===== config.mk =====
export PLATFORM = ihp-sg13g2
export DESIGN_NAME = syn_pipe_stage
export DESIGN_NICKNAME = d
export VERILOG_FILES = /design/src/rtl/syn_pipe_stage.sv
export SDC_FILE = /design/constraint.sdc
export NUM_CORES = 1
export LEC_CHECK = 0
export BUFFER_PORTS_ARGS = -buffer_cell sg13g2_buf_2
export CAP_MARGIN = 20
export CORE_UTILIZATION = 52
export CTS_BUF_LIST = sg13g2_buf_16
export DETAILED_ROUTE_END_ITERATION = 10
export GPL_TIMING_DRIVEN = 0
export PLACE_DENSITY = 0.82
export SETUP_SLACK_MARGIN = 0.2
export SLEW_MARGIN = 40
export SYNTH_ARGS = -nofsm -noshare
export SYNTH_HDL_FRONTEND = slang
export SYNTH_SLANG_ARGS = --single-unit

===== constraint.sdc =====
create_clock -name clk -period 1.4 [get_ports clk]
set_input_delay 0.28 -clock clk [delete_from_list [all_inputs] [get_ports clk]]
set_output_delay 0.28 -clock clk [all_outputs]
set_load 0.01 [all_outputs]

===== src/rtl/syn_pipe_stage.sv =====
// syn_pipe_stage: valid/ready pipeline register with an optional skid entry.
// Define SYN_PIPE_SKID_EN to add the skid entry and register in_ready (no out_ready -> in_ready path).
module syn_pipe_stage #(
    parameter int unsigned      WIDTH      = 32,
    parameter logic [WIDTH-1:0] RESET_DATA = {WIDTH{1'b0}}
) (
    input  logic             clk,
    input  logic             rst,
    input  logic             flush,
    input  logic             in_valid,
    output logic             in_ready,
    input  logic [WIDTH-1:0] in_data,
    output logic             out_valid,
    input  logic             out_ready,
    output logic [WIDTH-1:0] out_data,
    output logic [1:0]       occupancy
);

    typedef enum logic [1:0] {
        EMPTY = 2'd0,
        ONE   = 2'd1,
        FULL  = 2'd2
    } state_e;

    state_e           state_q, state_d;
    logic [WIDTH-1:0] main_q, main_d;
    logic             out_valid_q, out_valid_d;
    logic [1:0]       occ_q, occ_d;
`ifdef SYN_PIPE_SKID_EN
    logic [WIDTH-1:0] skid_q, skid_d;
    logic             in_ready_q, in_ready_d;
`endif

    logic in_fire;
    logic out_fire;

    assign out_valid = out_valid_q;
    assign occupancy = occ_q;
    assign out_data  = main_q;
`ifdef SYN_PIPE_SKID_EN
    assign in_ready  = in_ready_q;
`else
    // Without a skid entry the stage can only accept while it empties.
    assign in_ready  = ~out_valid_q | out_ready;
`endif

    assign in_fire  = in_valid & in_ready;
    assign out_fire = out_valid_q & out_ready;

    // Next-state and datapath selection; flush overrides every handshake.
    always_comb begin
        state_d = state_q;
        main_d  = main_q;
`ifdef SYN_PIPE_SKID_EN
        skid_d  = skid_q;
`endif
        if (flush) begin
            state_d = EMPTY;
            main_d  = RESET_DATA;
`ifdef SYN_PIPE_SKID_EN
            skid_d  = RESET_DATA;
`endif
        end else begin
            case (state_q)
                EMPTY: begin
                    if (in_fire) begin
                        main_d  = in_data;
                        state_d = ONE;
                    end
                end
                ONE: begin
                    if (in_fire && out_fire) begin
                        main_d = in_data;
`ifdef SYN_PIPE_SKID_EN
                    end else if (in_fire) begin
                        skid_d  = in_data;
                        state_d = FULL;
`endif
                    end else if (out_fire) begin
                        state_d = EMPTY;
                    end
                end
`ifdef SYN_PIPE_SKID_EN
                FULL: begin
                    if (out_fire) begin
                        main_d  = skid_q;
                        state_d = ONE;
                    end
                end
`endif
                default: begin
                    state_d = EMPTY;
                end
            endcase
        end

        // Status flags are precomputed so the outputs come straight from flops.
        out_valid_d = (state_d != EMPTY);
        occ_d       = state_d;
`ifdef SYN_PIPE_SKID_EN
        in_ready_d  = (state_d != FULL);
`endif
    end

    always_ff @(posedge clk) begin
        if (rst) begin
            state_q     <= EMPTY;
            main_q      <= RESET_DATA;
            out_valid_q <= 1'b0;
            occ_q       <= 2'd0;
`ifdef SYN_PIPE_SKID_EN
            skid_q      <= RESET_DATA;
            in_ready_q  <= 1'b1;
`endif
        end else begin
            state_q     <= state_d;
            main_q      <= main_d;
            out_valid_q <= out_valid_d;
            occ_q       <= occ_d;
`ifdef SYN_PIPE_SKID_EN
            skid_q      <= skid_d;
            in_ready_q  <= in_ready_d;
`endif
        end
    end

`ifndef SYNTHESIS
    // A stalled payload must not change underneath the consumer.
    a_hold_stable : assert property (@(posedge clk)
        (!rst && !flush && out_valid && !out_ready) |=> $stable(out_data));

    a_valid_occ : assert property (@(posedge clk)
        out_valid == (occupancy != 2'd0));

`ifdef SYN_PIPE_SKID_EN
    a_occ_range : assert property (@(posedge clk) occupancy <= 2'd2);
`else
    a_occ_range : assert property (@(posedge clk) occupancy <= 2'd1);
`endif
`endif

endmodule

==> out/metrics.cfg, run 1 <==
[synthesis]
synthFlopType = dfrbpq_1
netlist.area_leader.share_pct = 56.0
syn_area_per_cell_um2 = 18.4
syn_area_um2 = 2880
yosysSeqAreaShare_pct = 56.0
yosys_register_bits = 33
ys_warn_count = 1
synth_area_leader_cell = dfrbpq_1
synthTopCellsByCount = 33 x dfrbpq_1, 32 x nand2_1, 32 x nand4_1, 32 x o21ai_1, 11 x buf_1
synth_area_leaders = dfrbpq_1 56%, nand4_1 12%, o21ai_1 10%
synth.most_common_cell = dfrbpq_1
synth.distinct_cells = 16
netlist_instances = 157

[timing]
setup_tns_ns = 0
final-max-slew-violation-count = 0
rsz0062_at_grt = false
worst_slew_margin_rel_pct = 92.5
finalCritPeriodShare_pct = 76.0
hold_slack_ns = 0.288
setup_violations = 0
drv_fanout = 0
hold_viol_final = 0
period_minus_slack_ns = 1.06
tightest_slew_ns = 0.187
final.setup_skew_ns = 0.00175
fmax_mhz = 940
setup_slack_ns = 0.336

[layout]
areaGrowthSynthToFinish_pct = 49.9
stdcell_area_um2 = 4320
drive_gt1_share_pct = 33.3
antenna_cells = 0
fin_cells = 291
final_nets = 323
fin_util_pct = 81.4

[place]
io_buffers = 70
place_ws_ns = 0.0633
place_inst = 275
dp.final_hpwl_um = 5290
gp_congestion = 0.542
placed_area_um2 = 3870

[floorplanning]
die_y_um = 109
nWellTaps = 0
initial_core_util_pct = 54.3
rows = 19
fp.dieW_um = 109
core-area_um2 = 5310
die_area_um2 = 12000
io_pins = 73

[cts]
clk_transition_reported_paths_ns = 0.02
cts_buffers = 9
cts_max_level = 3
postCtsHoldBufs = 0
root_buffer = buf_16
cts.path.max_buffers = 2
cts_tree = built
postCtsSetupBuffers = 0
clkLatencyLatePin_ns = 0.16
clock_sinks = 33

[power_and_ir_drop]
p_comb_share_pct = 6.8
power.density_nw_per_um2 = 649
p_int_mw = 2.36
peakVddDrop_mv = 8.96
finalPower_mw = 2.80
netSwitchingPower_uw = 448
p_seq_share_pct = 47.3
leakage_nw = 104
clkPwrFrac_pct = 46.0
p_sw_share_pct = 16.0

[global_routing]
grt_pass1_vias = 1535
grt_max_degree = 9
busiest_layer = Metal2
grt_util_metal2_pct = 20.3
gr-usage-metal3_pct = 11.8
antenna_found_initial = 0
grt_pass1_wl_um = 10000
overflow = 0
grt_use_total_pct = 7.72
use_metal4_pct = 0

[critical_path]
end_kind = register
worstPathMaxFanout = 8
critPathMaxStageDelay_ns = 0.14
start_kind = input port
cp_slowest_cell = buf_2
worst-setup-path-type = input port to register
arrival_ns = 1.08
required_ns = 1.42
path_cells = buf_2, nor2_2, buf_8, buf_2, buf_1, buf_2, nand2_1, o21ai_1
crit_path_frequent_cell = buf_2

[route]
detail_route.vias_per_cell = 5.25
ant_nets = 0
drc_errors = 0
route.metal3.wl_um = 2820
drt-initial-drc-count = 85
dr_total_vias = 1529
dr_wl_metal4_um = 92
wl_metal2_um = 3730
routedWlPerCell_um = 22.8
first_pass_iters = 4
postRouteWirelength_um = 6650

[outcome]
status = complete, no violations

[worst_hold_path]
worst_hold_path_type = register to register

[flow_run]
maxCapViolCount = 0

[critical path, delay by kind of cell]
family | cells | cell delay, ns
buf+inv | 5 | 0.52
simple gates | 2 | 0.17
compound gates | 1 | 0.11
[per-layer routing]
layer	share of wire, %	vias up
Metal1	-	812
Metal2	56	686
Metal3	42	31
Metal4	1.4	0
Metal5	0	-
[path summary, 6_finish.rpt]
check	start	end	slack [ns]	cells after the start
hold reg to reg	out_data[30]$_SDFFE_PP0P_	out_data[30]$_SDFFE_PP0P_	0.29	2
setup reg to reg	occupancy[0]$_SDFF_PP0_	out_data[6]$_SDFFE_PP0P_	0.37	7
hold / removal	out_data[30]$_SDFFE_PP0P_	out_data[30]$_SDFFE_PP0P_	0.29	2
setup / recovery	flush	out_data[6]$_SDFFE_PP0P_	0.34	8
[placed cells by master, fill, tap and decap left out]
| cell type | synthesis | routed |
|---|---|---|
| and2_1 | 1 | 1 |
| and2_2 | 1 | 1 |
| buf_1 | 11 | 22 |
| buf_16 | 3 | 12 |
| buf_2 | 3 | 78 |
| buf_4 | 1 | 1 |
| buf_8 | 3 | 3 |
| dfrbpq_1 | 33 | 33 |
| inv_1 | 0 | 7 |
| nand2_1 | 32 | 32 |
| nand2b_1 | 1 | 1 |
| nand2b_2 | 1 | 1 |
| nand4_1 | 32 | 32 |
| nor2_2 | 1 | 1 |
| o21ai_1 | 32 | 32 |
| tiehi | 1 | 33 |
| tielo | 1 | 1 |
[state kept, by name, indices dropped and copies added, names as in the netlist]
| register | cells |
|---|---|
| out_data | 32 |
| occupancy | 1 |
[logic make-up after synthesis]
logic type / count (synthesis) / synth area share (%)
and+or+nand+nor: 69 / 22.0
other: 2 / 0.503
AOI/OAI and AO/OA: 32 / 10.1
buffers and inverters: 21 / 11.4
DFF: 33 / 56.0
[power by group through the flow]
stage	combinational, mW	sequential [mW]	clock [mW]
finish	0.190	1.33	1.29
global route	0.206	1.33	1.34
CTS	0.187	1.33	1.30
detailed placement	0.185	1.33	0
global placement	0.173	1.33	0
floorplan	0.0935	1.34	0
[repair_timing]
action,4_1_cts,5_1_grt
pin swaps,0,0
gates resized for setup,1,4
endpoints found under the setup margin,1,16
[cell type report]
cell class                      instances  area [µm²]
Timing Repair Buffer                   86         760
Sequential cell                        33        1620
Tie cell                               34         247
Multi-Input combinational cell        101         925
Clock inverter                          7        38.1
Fill cell                             190         985
Buffer                                 21         328
Clock buffer                            9         408
No activity file was read; power rests on OpenSTA's default activity.
==> inputs of run 2 (changes only) <==
ABC_AREA = 1   (was default)
CORE_UTILIZATION = 45   (was 52)
PLACE_DENSITY = 0.73   (was 0.82)
clock period = 0.9 ns   (was 1.4 ns; I/O delays follow)
==> run 2 against run 1 <==
First-iteration DRC count fell by 42%. Clock skew barely moved. Largest cell class unchanged. Flip-flop and latch count did not move. Register-to-register slack got worse by 0.28 ns. Die area rose by 17%.
==> out/metrics.cfg, run 2 <==
[outcome]
status = complete, no violations

[layout]
final_nets = 388  ; +20%
largest_reg_flops = 32  ; unchanged
areaGrowthSynthToFinish_pct = 55.3
stdcell_area_um2 = 4850  ; +12%
final_cell_mix = 76 x buf_2, 40 x inv_1, 33 x tiehi
antenna_cells = 0  ; unchanged
drive_gt1_share_pct = 31.5  ; -1.9 points
final_common_cell = buf_2
fin_cells = 356  ; +22%

[synthesis]
ys_warn_count = 1  ; unchanged
synthTopCellsByCount = 34 x inv_1, 33 x dfrbpq_1
syn_area_um2 = 3120  ; +8.2%
syn_area_per_cell_um2 = 14.5  ; -21%
synthFlopType = dfrbpq_1
synth.distinct_cells = 14  ; -2
netlist.area_leader.share_pct = 51.8  ; -4.3 points
synth.most_common_cell = inv_1
synth_area_leaders = dfrbpq_1 52%, nand2b_1 9.3%, nand3_1 9.3%
netlist_instances = 216  ; +38%
yosysSeqAreaShare_pct = 51.8  ; -4.3 points
yosys_register_bits = 33  ; unchanged
synth_area_leader_cell = dfrbpq_1

[timing]
finalCritPeriodShare_pct = 90.3
final-max-slew-violation-count = 0  ; unchanged
fmax_mhz = 1230
tightest_slew_ns = 0.167  ; -0.0206 ns
rsz0062_at_grt = true
setup_violations = 0  ; unchanged
hold_viol_final = 0  ; unchanged
setup_slack_ns = 0.0873  ; -0.248 ns
period_minus_slack_ns = 0.813
final.setup_skew_ns = 0.00180  ; +0.0000476 ns
worst_slew_margin_rel_pct = 93.4  ; +0.82 points
drv_fanout = 0  ; unchanged

[route]
ant_nets = 0  ; unchanged
drt-initial-drc-count = 49  ; -42%
detail_route.vias_per_cell = 4.48  ; -15%
drc_errors = 0  ; unchanged
routedWlPerCell_um = 19.6  ; -14%
dr_total_vias = 1596  ; +4.4%
first_pass_iters = 4  ; unchanged
postRouteWirelength_um = 6990  ; +5.1%

[cts]
cts_tree = built
cts_max_level = 3  ; unchanged
clock_sinks = 33  ; unchanged
clkLatencyLatePin_ns = 0.16  ; about the same
root_buffer = buf_16
clk_transition_reported_paths_ns = 0.02  ; about the same
cts.path.max_buffers = 2  ; unchanged
cts_buffers = 9  ; unchanged
postCtsHoldBufs = 0  ; unchanged

[floorplanning]
die_area_um2 = 14000  ; +17%
io_pins = 73  ; unchanged
die_y_um = 118  ; +8.1%
nWellTaps = 0  ; unchanged
initial_core_util_pct = 47.4  ; -7.0 points
core-area_um2 = 6590  ; +24%
fp.dieW_um = 118  ; +8.1%
rows = 21  ; +2

[global_routing]
grt_max_degree = 9  ; unchanged
grt_pass1_wl_um = 10700  ; +6.4%
grt_pass1_vias = 1684  ; +9.7%
overflow = 0  ; unchanged
grt_use_total_pct = 7.02  ; -0.70 points
antenna_found_initial = 0  ; unchanged

[power_and_ir_drop]
finalPower_mw = 4.55  ; +62%
leakage_nw = 148  ; +43%
peakVddDrop_mv = 9.88  ; +10%
power.density_nw_per_um2 = 939  ; +45%

[critical_path]
arrival_ns = 0.63  ; -0.45 ns
path_cells = buf_1, buf_8, buf_1, buf_2
start_kind = register
required_ns = 0.72  ; -0.70 ns
worst-setup-path-type = register to primary output
cp_slowest_cell = dfrbpq_2
crit_path_frequent_cell = buf_1
critPathMaxStageDelay_ns = 0.18  ; +0.04 ns
worstPathMaxFanout = 2  ; -6
end_kind = primary output

[place]
place_ws_ns = -0.205  ; -0.268 ns
io_buffers = 70  ; unchanged
gp_congestion = 0.502  ; -7.3%
place_inst = 330  ; +20%
dp.final_hpwl_um = 5280  ; -0.19%
placed_area_um2 = 4090  ; +5.8%

[worst_hold_path]
worst_hold_path_type = input port to register

[flow_run]
maxCapViolCount = 0  ; unchanged

==> run 2: changes by cell type in the layout (fill, tap and decap cells not counted), sizes merged <==
cell,before,now
nand3,0,32
nor2b,0,32
nand2b,2,32
inv,7,41
nand2,32,34
a21oi,0,1
and2,2,0
o21ai,32,0
nand4,32,0
==> run 2: kinds of logic (layout without fill, tap and decap cells) <==
group,Yosys count,after routing,synth area share (%)
compound gates,1,1,0.291
buf+inv,49,157,11.1
flops,33,33,51.8
other cells,2,34,0.465
simple gates,131,131,36.4
==> run 2: metrics by stage <==
step	hold slack (ns)	utilization, %	setup TNS [ns]
2_1_floorplan	0.307	-	0
3_3_place_gp	0.338	60.7	-0.00369
3_5_place_dp	0.340	62.1	-4.59
4_1_cts	0.240	72.1	0
5_1_grt	0.263	73.5	0
6_report	0.252	73.5	0
==> run 2: timing repair <==
item | 4_1_cts | 5_1_grt
endpoints found under the setup margin | 34 | 36
hold endpoints to repair | 0 | 0
pin swaps | 2 | 1
setup buffers | 7 | 3
gates cloned | 0 | 0
gates resized for setup | 24 | 14
==> run 2: cell type report <==
type,count,area (µm²)
tie,34,247
multi-input combinational,132,1180
sequential,33,1620
fill,315,1740
inverter,34,198
clock buffer,9,408
clock inverter,7,38.1
buffer,15,163
timing repair buffer,92,994
==> run 2: worst max-delay path, delay by kind of cell, from the launching register on <==
family / cells / cell delay [ns]
flip-flops: 1 / 0.18
buffers and inverters: 4 / 0.29
==> run 2: worst paths after layout <==
path	startpoint	cells past startpoint	end	slack [ns]
min	rst	4	out_data[10]$_SDFFE_PP0P_	0.25
max	occupancy[0]$_SDFF_PP0_	4	occupancy[0]	0.09
max reg2reg	occupancy[0]$_SDFF_PP0_	6	out_data[27]$_SDFFE_PP0P_	0.09
min reg2reg	out_data[16]$_SDFFE_PP0P_	2	out_data[16]$_SDFFE_PP0P_	0.34
==> run 2: power by group <==
group	internal (mW)	switching, mW
logic	0.270	0.189
registers	2.07	0.0183
clock network	1.47	0.535
total	3.81	0.742
==> run 2: layer usage <==
layer   vias to the layer above  GRT usage [%]  wire (µm)
Metal5                        -              0          0
Metal4                        0              0         75
Metal3                       16           10.1       2750
Metal2                      669           19.1       4160
Metal1                      911              -          -
==> inputs of run 3 (changes only) <==
CTS_BUF_LIST = default   (was sg13g2_buf_16)
PLACE_DENSITY = 0.77   (was 0.73)
==> run 3 against run 2 <==
Via count up 6.1%. Register-to-register slack worse by 0.05 ns. Wire length up 5.1%. Cell count up 5.3%. Clock power down 62%. Critical path depth down 1. Clock skew up 0.0020 ns. Non-clock buffer count up 19. Count of clock-buffer cells in the layout unchanged. Combinational power up 7.4%. Sequential share of layout area up 0.41 points. First-iteration DRC count up 20%.
==> out/metrics.cfg, run 3 (synthesis gave the netlist of run 2 again) <==
[outcome]
status = complete, no violations

[layout]
final_common_cell = buf_2
drive_gt1_share_pct = 30.9  ; -0.53 points
antenna_cells = 0  ; unchanged
fin_cells = 375  ; +5.3%
largest_reg_flops = 32  ; unchanged
multi_input_area_um2 = 1180  ; unchanged
final_nets = 407  ; +4.9%
seq_area_um2 = 1630  ; +0.79%
final_cell_mix = 66 x buf_2, 41 x buf_1, 40 x inv_1, 33 x tiehi
fillers = 319  ; +1.3%
areaGrowthSynthToFinish_pct = 54.6

[cts]
clkLatencyLatePin_ns = 0.22  ; +0.06 ns
cts_tree = built
cts.path.max_buffers = 2  ; unchanged
cts_max_level = 3  ; unchanged
cts_buffers = 9  ; unchanged
clk_transition_reported_paths_ns = 0.04  ; +0.02 ns
postCtsHoldBufs = 0  ; unchanged
clock_sinks = 33  ; unchanged
root_buffer = buf_4

[critical_path]
critPathTopFamily = flip-flops
rr_startpoint = occupancy[0]$_SDFF_PP0_
required_ns = 0.72  ; about the same
path_depth = 3  ; -1
timing.critical_path.buf_inv = 2  ; -2
end_kind = primary output
path_cells = nand2_2, buf_8, buf_8
worstPathMaxFanout = 5  ; +3
worst-setup-path-type = register to primary output
reg2reg_depth = 6  ; unchanged
crit_path_frequent_cell = buf_8
start_kind = register
cp_slowest_cell = dfrbpq_2
crit_path_start = occupancy[0]$_SDFF_PP0_
critPathMaxStageDelay_ns = 0.19  ; about the same
arrival_ns = 0.68  ; +0.05 ns

[route]
dr_wl_metal4_um = 156  ; +110%
postRouteWirelength_um = 7340  ; +5.1%
detail_route.vias_per_cell = 4.52  ; +0.76%
dr_total_vias = 1694  ; +6.1%
wl_metal2_um = 4300  ; +3.3%
routedWlPerCell_um = 19.6  ; -0.24%
first_pass_iters = 4  ; unchanged
ant_nets = 0  ; unchanged
drc_errors = 0  ; unchanged
highest_layer = Metal4
route.metal3.wl_um = 2890  ; +4.9%
drt-initial-drc-count = 59  ; +20%

[global_routing]
grt_pass1_vias = 1735  ; +3.0%
grt_use_total_pct = 7.09  ; +0.066 points
grt_max_degree = 9  ; unchanged
antenna_found_initial = 0  ; unchanged
overflow = 0  ; unchanged
grt_pass1_wl_um = 10700  ; +0.54%

[floorplanning]
nWellTaps = 0  ; unchanged
core-area_um2 = 6590  ; unchanged
die_area_um2 = 14000  ; unchanged
initial_core_util_pct = 47.4  ; unchanged
fp.dieW_um = 118  ; unchanged
rows = 21  ; unchanged
die_y_um = 118  ; unchanged
io_pins = 73  ; unchanged

[place]
dp.final_hpwl_um = 5330  ; +0.79%
gp_congestion = 0.524  ; +4.4%
io_buffers = 70  ; unchanged
place_inst = 330  ; unchanged

[timing]
tightest_slew_ns = 0.178  ; +0.0116 ns
hold_viol_final = 0  ; unchanged
fmax_mhz = 1160  ; -5.8%
worst_slew_margin_rel_pct = 92.9  ; -0.46 points
hold_slack_ns = 0.186  ; -0.0656 ns
rsz0062_at_grt = true
final.setup_skew_ns = 0.00376  ; +0.00197 ns
setup_violations = 0  ; unchanged
finalCritPeriodShare_pct = 95.9  ; +5.6 points
final-max-slew-violation-count = 0  ; unchanged
setup_tns_ns = 0  ; unchanged
drv_fanout = 0  ; unchanged
period_minus_slack_ns = 0.863  ; +0.0501 ns

[worst_hold_path]
worst_hold_path_type = input port to register
hold_depth = 4  ; unchanged
worstHoldStart = rst

[flow_run]
maxCapViolCount = 0  ; unchanged

[power_and_ir_drop]
power.density_nw_per_um2 = 690  ; -26%
leakage_nw = 146  ; -1.4%
peakVddDrop_mv = 7.22  ; -27%

[run 3: cell count changes in the layout (fill, tap and decap cells not counted), moves of 8 or more]
cell,delta
buf_8,+8
buf_16,-9
buf_1,+22
buf_2,-10
buf_4,+8
[run 3: what timing repair did]
action	4_1_cts	5_1_grt
resized for setup	24	25
setup buffers	9	20
pin swaps	2	1
gates cloned	0	0
setup endpoints to repair	40	68
[run 3: metal layers]
| layer | vias to the layer above | global-route usage [%] |
|---|---|---|
| Metal2 | 715 | 18.6 |
| Metal3 | 31 | 10.8 |
| Metal1 | 948 | - |
| Metal4 | 0 | 0 |
| Metal5 | - | 0 |
[run 3: final timing paths]
| check | endpoint | slack (ns) |
|---|---|---|
| hold / removal | out_data[8]$_SDFFE_PP0P_ | 0.19 |
| setup reg to reg | out_data[3]$_SDFFE_PP0P_ | 0.04 |
| setup / recovery | in_ready | 0.04 |
| hold reg to reg | out_data[6]$_SDFFE_PP0P_ | 0.35 |
[run 3: cell type report]
cell class                      instances  area share, %
Sequential cell                        33           33.8
Timing Repair Buffer                  111           25.4
Inverter                               34           4.10
Buffer                                 15           3.65
Multi-Input combinational cell        132           24.5
Clock buffer                            9           2.71
Tie cell                               34           5.11
Clock inverter                          7          0.789
[run 3: worst min-delay path: stages]
cell and delay [ns]:
buf_2 0.06, nor2_2 0.06, nand2_1 0.06, nor2b_2 0.03
[run 3: through the flow]
step / setup slack, ns / power, mW / cell area, µm² / util, %
after detailed placement: -0.222 / 2.48 / 4090 / 62.1
after global placement: -0.000180 / 2.46 / 4000 / 60.7
after CTS: 0.0191 / 3.29 / 4500 / 68.2
after global routing: -0.0220 / 3.47 / 4830 / 73.2
after floorplan: 0.181 / 2.32 / 3370 / -
final: 0.0372 / 3.33 / 4830 / 73.2
[run 3: where the power goes]
group / switching (mW) / total [mW] / internal [mW]
combinational: 0.197 / 0.493 / 0.296
sequential: 0.0204 / 2.08 / 2.06
clock: 0.367 / 0.756 / 0.389
